This run uses the IHP SG13G2 PDK with a modified .lib file. The gates' delay, capacitance and power values were changed, so the results differ from those of the original IHP SG13G2. The other PDK files (.lef, .gds, wire RC) are unchanged.

--- config.mk ---
export PLATFORM = ihp-sg13g2
export DESIGN_NAME = vga_sync_gen
export DESIGN_NICKNAME = d
export VERILOG_FILES = /design/src/rtl/vga_sync_gen.sv
export SDC_FILE = /design/constraint.sdc
export NUM_CORES = 1
export LEC_CHECK = 0
export BUFFER_PORTS_ARGS = -buffer_cell sg13g2_buf_2
export CAP_MARGIN = 10
export CORE_MARGIN = 18
export CORE_UTILIZATION = 35
export CTS_CLUSTER_SIZE = 6
export DETAILED_ROUTE_END_ITERATION = 7
export LIB_FILES = /design/modified/sg13g2_stdcell_typ_1p20V_25C.lib
export PLACE_DENSITY = 0.64
export SLEW_MARGIN = 20
export SYNTH_ARGS = -nofsm -noshare
export SYNTH_HDL_FRONTEND = slang
export SYNTH_SLANG_ARGS = --single-unit
--- constraint.sdc ---
create_clock -name clk -period 1 [get_ports clk]
set_input_delay 0.05 -clock clk [delete_from_list [all_inputs] [get_ports clk]]
set_output_delay 0.05 -clock clk [all_outputs]
set_load 0.01 [all_outputs]
--- src/rtl/vga_sync_gen.sv ---
// 640x480@60Hz VGA timing generator: pixel-rate divider, h/v counters, registered syncs.
// Latency: counters, syncs and frame_start all update on the same clk edge; video_on follows combinationally.
module vga_sync_gen #(
  parameter int DIV      = 4,
  parameter int H_DISP   = 640,
  parameter int H_FP     = 16,
  parameter int H_SW     = 96,
  parameter int H_BP     = 48,
  parameter int V_DISP   = 480,
  parameter int V_FP     = 10,
  parameter int V_SW     = 2,
  parameter int V_BP     = 33,
  parameter bit SYNC_POL = 1'b0
) (
  input  logic       clk,
  input  logic       reset,
  output logic       p_tick,
  output logic [9:0] pix_x,
  output logic [9:0] pix_y,
  output logic       video_on,
  output logic       hsync,
  output logic       vsync,
  output logic       frame_start
);

  localparam int H_TOTAL = H_DISP + H_FP + H_SW + H_BP;
  localparam int V_TOTAL = V_DISP + V_FP + V_SW + V_BP;
  localparam int DW      = (DIV > 1) ? $clog2(DIV) : 1;

  localparam logic [DW-1:0] DIV_MAX = DW'(DIV - 1);
  localparam logic [9:0]    H_MAX   = 10'(H_TOTAL - 1);
  localparam logic [9:0]    V_MAX   = 10'(V_TOTAL - 1);
  localparam logic [9:0]    H_VIS   = 10'(H_DISP);
  localparam logic [9:0]    V_VIS   = 10'(V_DISP);
  localparam logic [9:0]    HS_BEG  = 10'(H_DISP + H_FP);
  localparam logic [9:0]    HS_END  = 10'(H_DISP + H_FP + H_SW - 1);
  localparam logic [9:0]    VS_BEG  = 10'(V_DISP + V_FP);
  localparam logic [9:0]    VS_END  = 10'(V_DISP + V_FP + V_SW - 1);

  logic [DW-1:0] div_cnt;
  logic [9:0]    x_nxt;
  logic [9:0]    y_nxt;
  logic          h_wrap;
  logic          v_wrap;
  logic          hs_nxt;
  logic          vs_nxt;

  assign p_tick = (div_cnt == DIV_MAX);
  assign h_wrap = (pix_x == H_MAX);
  assign v_wrap = (pix_y == V_MAX);

  always_comb begin
    x_nxt = pix_x;
    y_nxt = pix_y;
    if (p_tick) begin
      x_nxt = h_wrap ? 10'd0 : pix_x + 10'd1;
      if (h_wrap) begin
        y_nxt = v_wrap ? 10'd0 : pix_y + 10'd1;
      end
    end
  end

  // Syncs decode the next-state counters so they land on the same edge as pix_x/pix_y.
  assign hs_nxt = (x_nxt >= HS_BEG) && (x_nxt <= HS_END);
  assign vs_nxt = (y_nxt >= VS_BEG) && (y_nxt <= VS_END);

  always_ff @(posedge clk) begin
    if (reset) begin
      div_cnt     <= '0;
      pix_x       <= 10'd0;
      pix_y       <= 10'd0;
      hsync       <= ~SYNC_POL;
      vsync       <= ~SYNC_POL;
      frame_start <= 1'b0;
    end else begin
      div_cnt     <= p_tick ? '0 : div_cnt + DW'(1);
      pix_x       <= x_nxt;
      pix_y       <= y_nxt;
      hsync       <= hs_nxt ? SYNC_POL : ~SYNC_POL;
      vsync       <= vs_nxt ? SYNC_POL : ~SYNC_POL;
      frame_start <= p_tick && h_wrap && v_wrap;
    end
  end

  assign video_on = (pix_x < H_VIS) && (pix_y < V_VIS);

endmodule

--- ihp-sg13g2_excerpts/config.mk ---
# Excerpt of ihp-sg13g2/config.mk
# The design's config.mk overrides what is set with ?=.
export DONT_USE_CELLS += \
sg13g2_lgcp_1 \
sg13g2_sighold \
sg13g2_slgcp_1 \
sg13g2_dfrbp_2
export IO_PLACER_V ?= Metal2
export IO_PLACER_H ?= Metal3
export MIN_ROUTING_LAYER    ?= Metal2
export MAX_ROUTING_LAYER    ?= Metal5
--- ihp-sg13g2_excerpts/tech.lef ---
# Excerpt of ihp-sg13g2/lef/sg13g2_tech.lef
LAYER Metal1
  TYPE ROUTING ;
  DIRECTION HORIZONTAL ;
  PITCH 0.42 ;
  WIDTH 0.16 ;
END Metal1
LAYER Metal2
  TYPE ROUTING ;
  DIRECTION VERTICAL ;
  PITCH 0.48 ;
  WIDTH 0.20 ;
END Metal2
LAYER Metal3
  TYPE ROUTING ;
  DIRECTION HORIZONTAL ;
  PITCH 0.42 ;
  WIDTH 0.20 ;
END Metal3
LAYER Metal4
  TYPE ROUTING ;
  DIRECTION VERTICAL ;
  PITCH 0.48 ;
  WIDTH 0.20 ;
END Metal4
LAYER Metal5
  TYPE ROUTING ;
  DIRECTION HORIZONTAL ;
  PITCH 0.42 ;
  WIDTH 0.20 ;
END Metal5
# Excerpt of ihp-sg13g2/lef/sg13g2_stdcell.lef
SITE CoreSite
  CLASS CORE ;
  SIZE 0.48 BY 3.78 ;
END CoreSite
--- ihp-sg13g2_excerpts/setRC.tcl ---
# Excerpt of ihp-sg13g2/setRC.tcl
# Resistance in kohm and capacitance in pF, per um of wire. Final timing uses extracted values instead.
set_layer_rc -layer Metal2 -resistance 2.53519E-03 -capacitance 1.69121E-04
set_layer_rc -layer Metal3 -resistance 1.54329E-03 -capacitance 1.82832E-04
set_layer_rc -layer Metal4 -resistance 6.31424E-04 -capacitance 1.66454E-04
set_layer_rc -layer Metal5 -resistance 6.84051E-04 -capacitance 8.57431E-05
set_wire_rc -signal -resistance 2.07259E-03 -capacitance 1.73072E-04
set_wire_rc -clock -resistance 2.48603E-03 -capacitance 1.44812E-04
--- ihp-sg13g2_excerpts/modified/cells.lib ---
/* modified .lib (not the original values) */
/* Excerpt of the modified library that the flow read. Cells: for some kinds of gate, the type with
   the most instances after synthesis of the first run. Some cells of the worst setup path after
   synthesis of the first run are included. Delay tables are given for some arcs of that path, cut
   to the rows and columns near its slews and loads. Of an arc's conditions, only those that set its
   delay on the path are kept. Further tables are examples, with their first few index points only.
   Everything else is left out. */
/* /design/modified/sg13g2_stdcell_typ_1p20V_25C.lib (modified) */
library (sg13g2_stdcell_typ_1p20V_25C) {
  delay_model : table_lookup;
  capacitive_load_unit (1,pf);
  leakage_power_unit : "1pW";
  time_unit : "1ns";
  voltage_unit : "1V";
  input_threshold_pct_fall : 50;
  input_threshold_pct_rise : 50;
  nom_voltage : 1.2;
  output_threshold_pct_fall : 50;
  output_threshold_pct_rise : 50;
  slew_lower_threshold_pct_fall : 20;
  slew_lower_threshold_pct_rise : 20;
  slew_upper_threshold_pct_fall : 80;
  slew_upper_threshold_pct_rise : 80;
  power_lut_template (POWER_7x7ds1) {
    variable_1 : input_transition_time;
    variable_2 : total_output_net_capacitance;
  }
  lu_table_template (TIMING_DELAY_7x7ds1) {
    variable_1 : input_net_transition;
    variable_2 : total_output_net_capacitance;
  }
  power_lut_template (passive_POWER_7x1ds1) {
    variable_1 : input_transition_time;
  }
  cell (sg13g2_a21oi_1) {
    area : 9.072;
    cell_leakage_power : 73.2653;
    pin (Y) {
      direction : "output";
      function : "!((A1*A2)+B1)";
      timing () {
        related_pin : "A1";
        timing_sense : negative_unate;
        timing_type : combinational;
        cell_rise (TIMING_DELAY_7x7ds1) {
          index_1 ("0.0186, 0.0966, 0.174");
          index_2 ("0.001, 0.0234");
          values ( \
            "0.032368, 0.123305", \
            "0.050127, 0.145702", \
            "0.0598483, 0.164532" \
          );
        }
      }
    }
    pin (A1) {
      direction : "input";
      capacitance : 0.00316462;
      rise_capacitance : 0.00313522;
      fall_capacitance : 0.00319402;
    }
    pin (A2) {
      direction : "input";
      capacitance : 0.00320196;
      rise_capacitance : 0.00325061;
      fall_capacitance : 0.00315332;
    }
    pin (B1) {
      direction : "input";
      capacitance : 0.0030222;
      rise_capacitance : 0.00309624;
      fall_capacitance : 0.00294818;
    }
  }
  cell (sg13g2_and2_1) {
    area : 9.072;
    cell_leakage_power : 64.6767;
    pin (X) {
      direction : "output";
      function : "(A*B)";
      timing () {
        related_pin : "A";
        timing_sense : positive_unate;
        timing_type : combinational;
        cell_rise (TIMING_DELAY_7x7ds1) {
          index_1 ("0.0186, 0.0966, 0.174");
          index_2 ("0.001, 0.0234, 0.039");
          values ( \
            "0.0563529, 0.11482, 0.151967", \
            "0.0837141, 0.143008, 0.180091", \
            "0.101669, 0.161666, 0.198941" \
          );
        }
      }
    }
    pin (A) {
      direction : "input";
      capacitance : 0.00294937;
      rise_capacitance : 0.00295147;
      fall_capacitance : 0.00294726;
    }
    pin (B) {
      direction : "input";
      capacitance : 0.0029419;
      rise_capacitance : 0.00300382;
      fall_capacitance : 0.00287998;
    }
  }
  cell (sg13g2_buf_1) {
    area : 7.2576;
    cell_leakage_power : 44.1268;
    pin (X) {
      direction : "output";
      function : "A";
      timing () {
        related_pin : "A";
        timing_sense : positive_unate;
        timing_type : combinational;
        cell_rise (TIMING_DELAY_7x7ds1) {
          index_1 ("0.0186, 0.0966");
          index_2 ("0.001, 0.0234");
          values ( \
            "0.0362817, 0.08418", \
            "0.0605712, 0.108936" \
          );
        }
      }
    }
    pin (A) {
      direction : "input";
      capacitance : 0.00298767;
      rise_capacitance : 0.0030264;
      fall_capacitance : 0.00294895;
    }
  }
  cell (sg13g2_dfrbpq_1) {
    area : 48.9888;
    cell_leakage_power : 352.256;
    pin (Q) {
      direction : "output";
      function : "IQ";
      timing () {
        related_pin : "CLK";
        timing_sense : non_unate;
        timing_type : rising_edge;
        cell_rise (TIMING_DELAY_7x7ds1) {
          index_1 ("0.0186, 0.0966, 0.174");
          index_2 ("0.0234, 0.039, 0.0648");
          values ( \
            "0.175029, 0.209249, 0.266026", \
            "0.205165, 0.239476, 0.29597", \
            "0.225348, 0.25965, 0.316136" \
          );
        }
      }
    }
    pin (CLK) {
      direction : "input";
      capacitance : 0.00390525;
      rise_capacitance : 0.00418678;
      fall_capacitance : 0.00357679;
      internal_power () {
        rise_power (passive_POWER_7x1ds1) {
          index_1 ("0.0186, 0.0966, 0.174");
          values ( \
            "0.00905838, 0.00874161, 0.00876326" \
          );
        }
      }
    }
    pin (D) {
      direction : "input";
      capacitance : 0.00200166;
      rise_capacitance : 0.00198744;
      fall_capacitance : 0.00201591;
    }
    pin (RESET_B) {
      direction : "input";
      capacitance : 0.00717219;
      rise_capacitance : 0.00718619;
      fall_capacitance : 0.00716052;
    }
    ff (IQ,IQN) {
      clear : "RESET_B'";
      clocked_on : "CLK";
      next_state : "D";
    }
  }
  cell (sg13g2_inv_1) {
    area : 5.4432;
    cell_leakage_power : 31.5016;
    pin (Y) {
      direction : "output";
      function : "!(A)";
      timing () {
        related_pin : "A";
        timing_sense : negative_unate;
        timing_type : combinational;
        cell_rise (TIMING_DELAY_7x7ds1) {
          index_1 ("0.0186, 0.0966");
          index_2 ("0.001, 0.0234");
          values ( \
            "0.0152179, 0.0628237", \
            "0.0294767, 0.0942605" \
          );
        }
      }
    }
    pin (A) {
      direction : "input";
      capacitance : 0.00341227;
      rise_capacitance : 0.00347385;
      fall_capacitance : 0.00335069;
    }
  }
  cell (sg13g2_mux2_1) {
    area : 18.144;
    cell_leakage_power : 128.096;
    pin (X) {
      direction : "output";
      function : "(!S*A0)+(S*A1)";
      timing () {
        related_pin : "S";
        timing_sense : negative_unate;
        timing_type : combinational;
        when : "(A0 * !A1)";
        cell_rise (TIMING_DELAY_7x7ds1) {
          index_1 ("0.0966, 0.174, 0.3294");
          index_2 ("0.001, 0.0234");
          values ( \
            "0.113136, 0.165839", \
            "0.128875, 0.181559", \
            "0.151216, 0.203948" \
          );
        }
      }
    }
    pin (A0) {
      direction : "input";
      capacitance : 0.00311422;
      rise_capacitance : 0.00316177;
      fall_capacitance : 0.00306665;
    }
    pin (A1) {
      direction : "input";
      capacitance : 0.00323076;
      rise_capacitance : 0.00327813;
      fall_capacitance : 0.0031834;
    }
    pin (S) {
      direction : "input";
      capacitance : 0.00565635;
      rise_capacitance : 0.00570818;
      fall_capacitance : 0.00560451;
    }
  }
  cell (sg13g2_nand4_1) {
    area : 10.8864;
    cell_leakage_power : 41.2073;
    pin (Y) {
      direction : "output";
      function : "!(A*B*C*D)";
      timing () {
        related_pin : "D";
        timing_sense : negative_unate;
        timing_type : combinational;
        cell_fall (TIMING_DELAY_7x7ds1) {
          index_1 ("0.0186, 0.0966");
          index_2 ("0.001, 0.0234");
          values ( \
            "0.0788085, 0.247845", \
            "0.103354, 0.275486" \
          );
        }
      }
    }
    pin (A) {
      direction : "input";
      capacitance : 0.00358879;
      rise_capacitance : 0.00362809;
      fall_capacitance : 0.00354947;
    }
    pin (B) {
      direction : "input";
      capacitance : 0.00376292;
      rise_capacitance : 0.00388373;
      fall_capacitance : 0.00364211;
    }
    pin (C) {
      direction : "input";
      capacitance : 0.00378634;
      rise_capacitance : 0.00392303;
      fall_capacitance : 0.00364965;
    }
    pin (D) {
      direction : "input";
      capacitance : 0.00374917;
      rise_capacitance : 0.00390159;
      fall_capacitance : 0.00359677;
    }
  }
  cell (sg13g2_nor2_1) {
    area : 7.2576;
    cell_leakage_power : 33.9986;
    pin (Y) {
      direction : "output";
      function : "!(A+B)";
      internal_power () {
        related_pin : "B";
        rise_power (POWER_7x7ds1) {
          index_1 ("0.0186, 0.0966, 0.174");
          index_2 ("0.001, 0.0234, 0.039");
          values ( \
            "0.00180351, 0.00214083, 0.00214286", \
            "0.00173615, 0.00193633, 0.001965", \
            "0.00186057, 0.00191847, 0.00193384" \
          );
        }
      }
    }
    pin (A) {
      direction : "input";
      capacitance : 0.0031319;
      rise_capacitance : 0.00310255;
      fall_capacitance : 0.00316126;
    }
    pin (B) {
      direction : "input";
      capacitance : 0.00300663;
      rise_capacitance : 0.00308255;
      fall_capacitance : 0.0029307;
    }
  }
  cell (sg13g2_nor2_2) {
    area : 10.8864;
    pin (Y) {
      direction : "output";
      function : "!(A+B)";
      timing () {
        related_pin : "A";
        timing_sense : negative_unate;
        timing_type : combinational;
        cell_rise (TIMING_DELAY_7x7ds1) {
          index_1 ("0.0966, 0.174, 0.3294");
          index_2 ("0.039, 0.0648");
          values ( \
            "0.129966, 0.18329", \
            "0.148798, 0.203184", \
            "0.180811, 0.239993" \
          );
        }
      }
    }
    pin (A) {
      direction : "input";
      capacitance : 0.00597742;
      rise_capacitance : 0.00593033;
      fall_capacitance : 0.00602451;
    }
    pin (B) {
      direction : "input";
      capacitance : 0.00577245;
      rise_capacitance : 0.00592365;
      fall_capacitance : 0.00562124;
    }
  }
  cell (sg13g2_o21ai_1) {
    area : 9.072;
    cell_leakage_power : 91.1808;
    pin (Y) {
      direction : "output";
      function : "!((A1+A2)*B1)";
      timing () {
        related_pin : "A1";
        timing_sense : negative_unate;
        timing_type : combinational;
        cell_rise (TIMING_DELAY_7x7ds1) {
          index_1 ("0.0186, 0.0966, 0.174");
          index_2 ("0.001, 0.0234, 0.039");
          values ( \
            "0.051468, 0.172193, 0.254858", \
            "0.0734182, 0.197145, 0.280027", \
            "0.0876907, 0.218499, 0.301685" \
          );
        }
      }
    }
    pin (A1) {
      direction : "input";
      capacitance : 0.00397843;
      rise_capacitance : 0.00408773;
      fall_capacitance : 0.00386913;
    }
    pin (A2) {
      direction : "input";
      capacitance : 0.00394191;
      rise_capacitance : 0.0041625;
      fall_capacitance : 0.00372132;
    }
    pin (B1) {
      direction : "input";
      capacitance : 0.00378736;
      rise_capacitance : 0.00389355;
      fall_capacitance : 0.00368118;
    }
  }
  cell (sg13g2_or2_1) {
    area : 9.072;
    cell_leakage_power : 57.4475;
    pin (X) {
      direction : "output";
      function : "(A+B)";
      timing () {
        related_pin : "A";
        timing_sense : positive_unate;
        timing_type : combinational;
        cell_rise (TIMING_DELAY_7x7ds1) {
          index_1 ("0.0186, 0.0966");
          index_2 ("0.001, 0.0234");
          values ( \
            "0.0315654, 0.068511", \
            "0.052377, 0.0896157" \
          );
        }
      }
    }
    pin (A) {
      direction : "input";
      capacitance : 0.00246875;
      rise_capacitance : 0.0024593;
      fall_capacitance : 0.00247819;
    }
    pin (B) {
      direction : "input";
      capacitance : 0.00229712;
      rise_capacitance : 0.00234896;
      fall_capacitance : 0.00224527;
    }
  }
  cell (sg13g2_tiehi) {
    area : 7.2576;
    cell_leakage_power : 32.517;
    pin (L_HI) {
      direction : "output";
      function : "1";
    }
  }
  cell (sg13g2_xor2_1) {
    area : 14.5152;
    cell_leakage_power : 94.2567;
    pin (X) {
      direction : "output";
      function : "(A^B)";
      timing () {
        related_pin : "A";
        timing_sense : non_unate;
        timing_type : combinational;
        cell_rise (TIMING_DELAY_7x7ds1) {
          index_1 ("0.0186, 0.0966");
          index_2 ("0.001, 0.0234");
          values ( \
            "0.0481555, 0.156347", \
            "0.0716185, 0.183489" \
          );
        }
      }
      internal_power () {
        related_pin : "B";
        rise_power (POWER_7x7ds1) {
          index_1 ("0.0186, 0.0966, 0.174");
          index_2 ("0.001, 0.0234");
          values ( \
            "0.00742155, 0.00698425", \
            "0.00669373, 0.00663575", \
            "0.00653117, 0.00655329" \
          );
        }
      }
    }
    pin (A) {
      direction : "input";
      capacitance : 0.00775611;
      rise_capacitance : 0.00784843;
      fall_capacitance : 0.00766379;
    }
    pin (B) {
      direction : "input";
      capacitance : 0.00693307;
      rise_capacitance : 0.00704264;
      fall_capacitance : 0.00682351;
    }
  }
}
Results with the modified .lib:
; Use of the excerpt's cells after synthesis of the first run
[synth_cells_by_type]
columns = cell, n, area_um2
row1 = dfrbpq_1, 25, 1224.7
row2 = nor2_1, 21, 152.4
row3 = xor2_1, 9, 130.6
row4 = nand4_1, 9, 98.0
row5 = and2_1, 7, 63.5
row6 = a21oi_1, 6, 54.4
row7 = inv_1, 4, 21.8
row8 = mux2_1, 3, 54.4
row9 = o21ai_1, 3, 27.2
row10 = buf_1, 3, 21.8
row11 = or2_1, 2, 18.1
row12 = nor2_2, 1, 10.9
row13 = tiehi, 1, 7.3
row14 = types not in the excerpt (14), 44, 473.6
row15 = total, 138, 2358.7

; Worst setup path after synthesis of the first run, arc by arc
; OpenSTA, ideal clock, no wires.
[synth_path_start]
kind = reg2reg
launch_clock_arrival_ns = 0.0000
[synth_arcs]
columns = cell, arc, edges, input_transition_ns, output_load_pF, cell_delay_ns
row1 = dfrbpq_1, CLK->Q, rise->rise, 0.0000, 0.0282, 0.1783
row2 = nand4_1, D->Y, rise->fall, 0.0965, 0.0144, 0.2063
row3 = nor2_2, A->Y, fall->rise, 0.1834, 0.0406, 0.1542
row4 = nand3_1, A->Y, rise->fall, 0.1371, 0.0084, 0.1233
row5 = mux2_1, S->X, fall->rise, 0.1074, 0.0039, 0.1222
row6 = nand4_1, D->Y, rise->fall, 0.0272, 0.0020, 0.0892
[synth_capture]
t_arrival_ns = 0.8734
t_required_ns = 0.8944
slack_ns = 0.0210

Results with the modified .lib:
==> results of run 1 <==
[worst reg2reg max path: stages, from the launching register on]
cell      delay [ps]
dfrbpq_1         140
buf_1             90
nand2_1          120
nor4_2           150
nand2_2           90
o21ai_1           90
nand4_1          120
[area by class of cell]
type	instances	area, µm²
inverters	4	21.8
fillers	405	3440
tie cells	25	181
clock buffers	8	99.8
multi-input cells	105	1090
repair buffers	51	421
flip-flops and latches	25	1220
[worst max path at each step]
stage                        start       end  slack (ps)  cells past startpoint
after floorplan           pix_x[0]     vsync          20                      5
after global placement    pix_x[0]     hsync          70                      6
after detailed placement  pix_x[5]     hsync          80                      6
after CTS                 pix_x[0]  pix_y[8]          70                      7
after global routing      pix_x[5]     hsync           9                      6
final                     pix_x[5]     hsync          90                      6
[power groups by stage]
stage	clock, mW	combinational [mW]	sequential [mW]
after global placement	0	0.0495	1.12
final	0.505	0.0505	1.11
after detailed placement	0	0.0498	1.12
after global routing	0.559	0.0584	1.11
after CTS	0.524	0.0499	1.11
after floorplan	0	0.0284	1.13
[flip-flops by register name, summed over array words and instances, names as in the netlist]
name / count
pix_y: 10
vsync: 1
frame_start: 1
div_cnt: 2
pix_x: 10
hsync: 1
[logic make-up (layout without fill, tap and decap cells)]
kind of cell,Yosys count,count (layout),share of synthesized area
and+or+nand+nor,76,76,0.297
DFF,25,25,0.519
xor gates and xnor gates,16,16,0.0985
AOI/OAI and AO/OA,10,10,0.0408
buffers and inverters,7,63,0.0185
muxes,3,3,0.0231
other,1,25,0.00308
[timing repair]
item / CTS / global route
resized for setup: 0 / 1
endpoints found under the setup margin: 0 / 2
hold endpoints to repair: 0 / 0
setup buffers: 0 / 3
[per-stage QoR]
| stage | worst slack, ps | hold slack [ps] | area (µm²) |
|---|---|---|---|
| global route | 8.82 | 16.3 | 3040 |
| finish | 89.6 | 23.5 | 3040 |
| detailed placement | 76.3 | 177 | 2910 |
| global placement | 70.3 | 176 | 2910 |
| floorplan | 21.0 | 94.5 | 2530 |
| CTS | 67.9 | 19.4 | 3010 |
[cell usage in the layout, fill, tap and decap left out, types with 4 or more instances in the layout]
cell type  instances
a21oi_1            6
nand3_1            4
dfrbpq_1          25
inv_1              4
xnor2_1            7
nor2b_1            5
buf_1             23
nand4_1            9
nand2_1            6
nor3_1             7
xor2_1             9
nor2_1            21
tiehi             25
buf_2             31
buf_4              5
and2_1             7
[per-layer routing]
metal	GRT usage	share of wire	wire (µm)
Metal3	0.0663	0.41	1710
Metal4	0.000343	0.013	56
Metal5	0	0	0
Metal2	0.119	0.58	2460
==> results.txt, run 1 <==
TritonCTS buffer count: 5
I/O Pins: 27
Post-DR wirelength/cell: 19.4 µm
Leakage power: 124 nW
DRT iter0 DRCs: 71
Switching pwr: 0.312 mW
Crit. End Element: flop
Worst path bufs/invs: 1
N_diodes: 0
Total power: 1.67 mW
Max incr delay on CP: 150 ps
Worst-margin pin slew: 197 ps
Final Setup Violations: 0
Top_reg_cell synth: dfrbpq_1
Worst relative slew slack: 0.922
Layout area overhead: 28.7%
Yosys warnings: 1
H-tree depth: 2
Final setup TNS: 0 ps
Layout cell share with drive strength beyond 1: 0.193
FF-to-FF Start: pix_x[5]
Pin count of the biggest net entering global routing: 9
Final hold violation count: 0
Die area: 0.0139 mm²
Internal: 1.35 mW
Power Dens Cells: 549 mW/mm²
Routed WL: 4230 µm
Core area: 0.00648 mm²
MaxCap Viol Count: 0
Die span in y: 118 µm
Gate Count Post-Synth: 138
Row count: 21
Mean Syn Cell Area: 17.1 µm²
Post-synth top area share: 0.519
Reg-to-reg slack, setup: 90 ps
Tmin final: 910 ps
Worst Hold Launch: reset
GRT Util Overall: 0.0446
Hold WC Path Type: input pin to flop
Worst EP required: 1040 ps
R2R depth: 6
CTS tree: done
Period Utilization, post-route: 0.910
Worst setup path category: flop to flop
Layout Skew: 3.54 ps
Placed cells: 207
Layout Cells excl Fill: 218
Initial core utilization: 0.364
Die Wd: 118 µm
DRT Pass-1 Iters: 4
Status: complete, no violations
Clk pin slew, worst setup/hold paths: 40 ps
Total grt overflow: 0
Combinational share of power: 0.030
Slew Viols, Final: 0
DRC: 0
Tap cells: 0
RSZ-0062 raised after global routing: no
CTS Hold Bufs: 0
WP data arrival: 950 ps
Hpwl dp: 3380 µm
Critical Path Fanout Max: 5
Hold path depth: 2
Vias: 1111
Post-synth top area cell: dfrbpq_1
Hold EP: pix_y[2]
Antenna viol nets, final: 0
Synth Cell Area: 0.00236 mm²
Yosys reg bits: 25
Clock share of power: 0.303
Flop pwr share: 0.666
Register area share after synthesis: 0.519
Clk buf depth: 2
Max-fanout violation count: 0
Critical-path top delay cell: nor4_2
Most common cell in the netlist: dfrbpq_1
Initial antenna violation count: 0
FF-to-FF End: hsync
First-pass GRT wire length: 6900 µm
Sw Ratio: 0.187
Vias per cell: 5.10
Clock root buffer: buf_4
Vias in the first global route: 1135
Layout net count: 219
Worst skew pair latency: 150 ps
Library cells used by synthesis: 27
Critical path, cell by cell: buf_1 > nand2_1 > nor4_2 > nand2_2 > o21ai_1 > nand4_1
I/O Buffers: 26
Crit path max-delay family: simple AND/OR/NAND/NOR gates
Synth cell count leaders: dfrbpq_1, nor2_1, nand4_1, xor2_1
Routability cong.: 0.466
CP Launch Type: flop
Top post-synthesis cells by area: dfrbpq_1, nor2_1, xor2_1, xnor2_1, nand4_1
TritonCTS sink count: 25
VDD IR max: 4.27 mV
Peak Freq: 1.10 GHz
Post-layout util: 0.469
Note: power is estimated with default switching activity, not from simulation.
==> inputs of run 2 (changes only) <==
--- a/config.mk
+++ b/config.mk
@@ -7,7 +7,7 @@
 export LEC_CHECK = 0
 export BUFFER_PORTS_ARGS = -buffer_cell sg13g2_buf_2
 export CAP_MARGIN = 10
-export CORE_MARGIN = 18
+export CORE_MARGIN = 22
 export CORE_UTILIZATION = 35
 export CTS_CLUSTER_SIZE = 6
 export DETAILED_ROUTE_END_ITERATION = 7
Results with the modified .lib:
==> run 2 against run 1 <==
  * First-iteration DRC count is 31% lower
  * Critical endpoint unchanged
  * Sequential share of layout area is 0.12 points higher
  * Fmax is 0.28% higher
  * Worst setup slack better by 2.6 ps
  * Cell count is 0.46% lower
  * Combinational power hardly changed
  * Critical path type unchanged
==> results.txt, run 2 (same netlist as run 1, synthesis figures left out) <==
CTS Hold Bufs: 0 (unchanged)
VDD IR max: 3.93 mV (was 4.27 mV)
Post-DR wirelength/cell: 20.3 µm (was 19.4 µm)
Critical Path Fanout Max: 2 (was 5)
Max incr delay on CP: 150 ps (about the same)
I/O Pins: 27 (unchanged)
Detail Route Metal3 WL: 1730 µm (was 1710 µm)
H-tree depth: 2 (unchanged)
Routability cong.: 0.469 (was 0.466)
Post-layout util: 0.467 (was 0.469)
Post-place instance area: 0.00292 mm² (was 0.00291 mm²)
Period Utilization, post-route: 0.908 (was 0.910)
Critical-path top delay cell: dfrbpq_1 (was nor4_2)
First-pass GRT wire length: 6990 µm (was 6900 µm)
Hpwl dp: 3580 µm (was 3380 µm)
Crit. End Element: flop (unchanged)
CTS tree: done (unchanged)
Layout Skew: 4.15 ps (was 3.54 ps)
CP Launch Type: flop (unchanged)
Vias in the first global route: 1123 (was 1135)
Core area: 0.00648 mm² (unchanged)
Critical path, cell by cell: nand4_1 > buf_1 > nor4_2 > nand2_2 > o21ai_1 > nand4_1 (was buf_1 > nand2_1 > nor4_2 > nand2_2 > o21ai_1 > nand4_1)
Initial core utilization: 0.364 (unchanged)
WP data arrival: 950 ps (about the same)
Metal4 WL: 41 µm (was 56 µm)
Power Dens Cells: 551 mW/mm² (was 549 mW/mm²)
Post-CTS Setup Inserts: 0 (unchanged)
I/O Buffers: 26 (unchanged)
Status: complete, no violations (unchanged)
Die area: 0.0159 mm² (was 0.0139 mm²)
Metal2 WL: 2640 µm (was 2460 µm)
Vias: 1088 (was 1111)
Row count: 21 (unchanged)
Routed WL: 4410 µm (was 4230 µm)
Resized cells post-CTS: 0 (unchanged)
Final setup TNS: 0 ps (unchanged)
GRT Util Overall: 0.0400 (was 0.0446)
DRT iter0 DRCs: 49 (was 71)
Layout area overhead: 28.3% (was 28.7%)
Total power: 1.67 mW (about the same)
Reg-to-reg slack, setup: 90 ps (about the same)
Most frequent cells in the layout: buf_2, dfrbpq_1, tiehi (unchanged)
Clk buf depth: 2 (unchanged)
Clock root buffer: buf_4 (unchanged)
Worst setup path category: flop to flop (unchanged)
Layout net count: 218 (was 219)
Worst path bufs/invs: 1 (unchanged)
Max-fanout violation count: 0 (unchanged)
Commonest non-fill, non-tap cell in the layout: buf_2 (unchanged)
TritonCTS buffer count: 5 (unchanged)
Die Wd: 126 µm (was 118 µm)
Vias per cell: 5.01 (was 5.10)
Final hold violation count: 0 (unchanged)
RSZ-0062 raised after global routing: no (unchanged)
Worst EP required: 1040 ps (about the same)
Worst relative slew slack: 0.906 (was 0.922)
Initial antenna violation count: 0 (unchanged)
Hold slack final: 25.8 ps (was 23.5 ps)
Final Setup Violations: 0 (unchanged)
TritonCTS sink count: 25 (unchanged)
Worst-margin pin slew: 236 ps (was 197 ps)
Top Registers: pix_x: 10 flops, pix_y: 10 flops, div_cnt: 2 flops (unchanged)
Leakage power: 124 nW (about the same)
Slew Viols, Final: 0 (unchanged)
Pin count of the biggest net entering global routing: 9 (unchanged)
N_diodes: 0 (unchanged)
DRC: 0 (unchanged)
Die span in y: 126 µm (was 118 µm)
Clk pin slew, worst setup/hold paths: 40 ps (about the same)
Tmin final: 908 ps (was 910 ps)
Hold WC Path Type: input pin to flop (unchanged)
Crit path max-delay family: simple AND/OR/NAND/NOR gates (unchanged)
Antenna viol nets, final: 0 (unchanged)
Layout cell share with drive strength beyond 1: 0.189 (was 0.193)
Worst skew pair latency: 150 ps (about the same)
Fillers: 404 (was 405)
Tap cells: 0 (unchanged)
Total grt overflow: 0 (unchanged)
Final Instance Area: 0.00303 mm² (was 0.00304 mm²)
DRT Pass-1 Iters: 4 (unchanged)
Peak Freq: 1.10 GHz (about the same)
MaxCap Viol Count: 0 (unchanged)
Most used cell along the critical path: nand4_1
==> run 2: cell type report <==
cell class / count / area [µm²] / share of cell area
Sequential cell: 25 / 1220 / 0.405
Multi-Input combinational cell: 105 / 1090 / 0.359
Timing Repair Buffer: 50 / 412 / 0.136
Tie cell: 25 / 181 / 0.0600
Clock buffer: 8 / 99.8 / 0.0330
Inverter: 4 / 21.8 / 0.00719
==> run 2: through the flow <==
stage	worst slack [ps]	std cells
final	92.2	217
after global placement	88.2	209
after floorplan	21.0	162
after CTS	64.1	217
after detailed placement	74.0	209
after global routing	18.8	217
==> run 2: final timing paths <==
check	startpoint	endpoint	cells after the start
setup / recovery	pix_x[1]	hsync	6
hold / removal	reset	pix_y[2]	2
setup reg to reg	pix_x[1]	hsync	6
hold reg to reg	pix_y[9]	pix_y[9]	2
==> run 2: power breakdown <==
part / total, mW / switching [mW] / internal, mW
logic: 0.0508 / 0.0377 / 0.0132
registers: 1.11 / 0.00336 / 1.11
clock network: 0.508 / 0.273 / 0.234
==> run 2: worst reg2reg max path, stage delays in order (launching register included) <==
cell and delay [ps]:
dfrbpq_1 150, nand4_1 150, buf_1 90, nor4_2 120, nand2_2 80, o21ai_1 90, nand4_1 110
==> run 2: metal layers <==
metal,up-vias,GRT usage,part of all wire
Metal5,-,0,0
Metal4,0,0,0.0093
Metal3,10,0.0570,0.39
Metal2,455,0.110,0.60
Metal1,623,-,-
==> inputs of run 3 (changes only) <==
--- a/config.mk
+++ b/config.mk
@@ -9,6 +9,7 @@
 export CAP_MARGIN = 10
 export CORE_MARGIN = 22
 export CORE_UTILIZATION = 35
+export CTS_BUF_LIST = sg13g2_buf_8
 export CTS_CLUSTER_SIZE = 6
 export DETAILED_ROUTE_END_ITERATION = 7
 export LIB_FILES = /design/modified/sg13g2_stdcell_typ_1p20V_25C.lib
Results with the modified .lib:
==> run 3 against run 2 <==
  * Global-route usage hardly changed
  * Clock-buffer cell count is 3 lower
  * Combinational power hardly changed
  * Flip-flop and latch count stayed put
  * First-iteration DRC count is 24% lower
  * Routed wire length is 0.20% lower
  * Die area stayed put
==> results.txt, run 3 (same netlist as run 1, synthesis figures left out) <==
Status: complete, no violations (unchanged)
Slew Viols, Final: 0 (unchanged)
Most frequent cells in the layout: buf_2, dfrbpq_1, tiehi (unchanged)
Max-fanout violation count: 0 (unchanged)
Initial core utilization: 0.364 (unchanged)
Total grt overflow: 0 (unchanged)
Antenna viol nets, final: 0 (unchanged)
Routed WL: 4400 µm (was 4410 µm)
Final Setup Violations: 0 (unchanged)
Worst-margin pin slew: 223 ps (was 236 ps)
CTS Hold Bufs: 0 (unchanged)
Crit. End Element: flop (unchanged)
Tmin final: 928 ps (was 908 ps)
VDD IR max: 3.83 mV (was 3.93 mV)
Hpwl dp: 3580 µm (unchanged)
Reg-to-reg slack, setup: 70 ps (was 90 ps)
N_diodes: 0 (unchanged)
Peak Freq: 1.08 GHz (was 1.10 GHz)
I/O Pins: 27 (unchanged)
Clk pin slew, worst setup/hold paths: 20 ps (was 40 ps)
TritonCTS sink count: 25 (unchanged)
Top Registers: pix_x: 10 flops, pix_y: 10 flops, div_cnt: 2 flops (unchanged)
TritonCTS buffer count: 5 (unchanged)
Initial antenna violation count: 0 (unchanged)
WP data arrival: 930 ps (was 950 ps)
Die span in y: 126 µm (unchanged)
Die area: 0.0159 mm² (unchanged)
Power Dens Cells: 601 mW/mm² (was 551 mW/mm²)
GRT Util Overall: 0.0404 (was 0.0400)
Tap cells: 0 (unchanged)
Vias in the first global route: 1124 (was 1123)
Post-DR wirelength/cell: 20.3 µm (about the same)
Routability cong.: 0.469 (unchanged)
Worst skew pair latency: 110 ps (was 150 ps)
CP Launch Type: flop (unchanged)
Period Utilization, post-route: 0.928 (was 0.908)
Final hold violation count: 0 (unchanged)
Clock root buffer: buf_8 (was buf_4)
Row count: 21 (unchanged)
Vias: 1088 (unchanged)
MaxCap Viol Count: 0 (unchanged)
Clk buf depth: 2 (unchanged)
Layout Skew: 1.82 ps (was 4.15 ps)
CTS tree: done (unchanged)
RSZ-0062 raised after global routing: no (unchanged)
Commonest non-fill, non-tap cell in the layout: buf_2 (unchanged)
Total power: 1.84 mW (was 1.67 mW)
First-pass GRT wire length: 7060 µm (was 6990 µm)
Final setup TNS: 0 ps (unchanged)
Layout net count: 218 (unchanged)
Worst relative slew slack: 0.911 (was 0.906)
DRC: 0 (unchanged)
H-tree depth: 2 (unchanged)
Post-CTS Setup Inserts: 0 (unchanged)
Layout area overhead: 29.6% (was 28.3%)
Leakage power: 124 nW (about the same)
I/O Buffers: 26 (unchanged)
Hold WC Path Type: input pin to flop (unchanged)
Worst EP required: 1000 ps (was 1040 ps)
Critical Path Fanout Max: 2 (unchanged)
DRT Pass-1 Iters: 4 (unchanged)
DRT iter0 DRCs: 37 (was 49)
Vias per cell: 5.01 (unchanged)
Core area: 0.00648 mm² (unchanged)
Die Wd: 126 µm (unchanged)
Worst setup path category: flop to flop (unchanged)
Pin count of the biggest net entering global routing: 9 (unchanged)
Resized cells post-CTS: 0 (unchanged)
Layout cell share with drive strength beyond 1: 0.171 (was 0.189)
## run 3: cell count changes in the layout (fill, tap and decap cells not counted), sizes merged
cell  before  now
buf       58   55
inv        4    7
## run 3: metal layers
| metal | GRT usage | vias to the layer above | wire length (µm) |
|---|---|---|---|
| Metal2 | 0.107 | 446 | 2540 |
| Metal1 | - | 623 | - |
| Metal4 | 0 | 0 | 108 |
| Metal5 | 0 | - | 0 |
| Metal3 | 0.0603 | 19 | 1760 |
## run 3: stage by stage
| stage | worst slack (ps) | utilization | instance area, µm² | hold slack, ps | instances |
|---|---|---|---|---|---|
| after floorplan | 21.0 | - | 2530 | 94.5 | 162 |
| after global placement | 88.2 | 0.451 | 2920 | 181 | 209 |
| after detailed placement | 74.0 | 0.451 | 2920 | 185 | 209 |
| after CTS | 69.2 | 0.472 | 3060 | 67.6 | 217 |
| after global routing | 12.0 | 0.472 | 3060 | 74.1 | 217 |
| final | 72.0 | 0.472 | 3060 | 69.2 | 217 |
## run 3: path summary, 6_finish.rpt
path	from	end	cells after the start
max	pix_x[0]	hsync	6
min	reset	pix_y[2]	2
max reg2reg	pix_x[0]	hsync	6
min reg2reg	pix_y[9]	pix_y[9]	2
## run 3: final cells by class
type                       count  area [µm²]
tie                           25         181
sequential                    25        1220
multi-input combinational    105        1080
fill                         397        3420
clock buffer                   5         118
timing repair buffer          50         412
clock inverter                 3        16.3
inverter                       4        21.8
## run 3: critical path, cell delays in order (launching register included)
cell      delay [ps]
dfrbpq_1         150
nand4_1          160
buf_1             90
nor4_2           110
nand2_1          110
o21ai_1          100
nand4_1          110
## run 3: report_power, final
part	internal (mW)	total [mW]	switching (mW)
clock	0.364	0.671	0.307
combinational	0.0132	0.0506	0.0374
sequential	1.11	1.11	0.00331
total	1.49	1.84	0.348
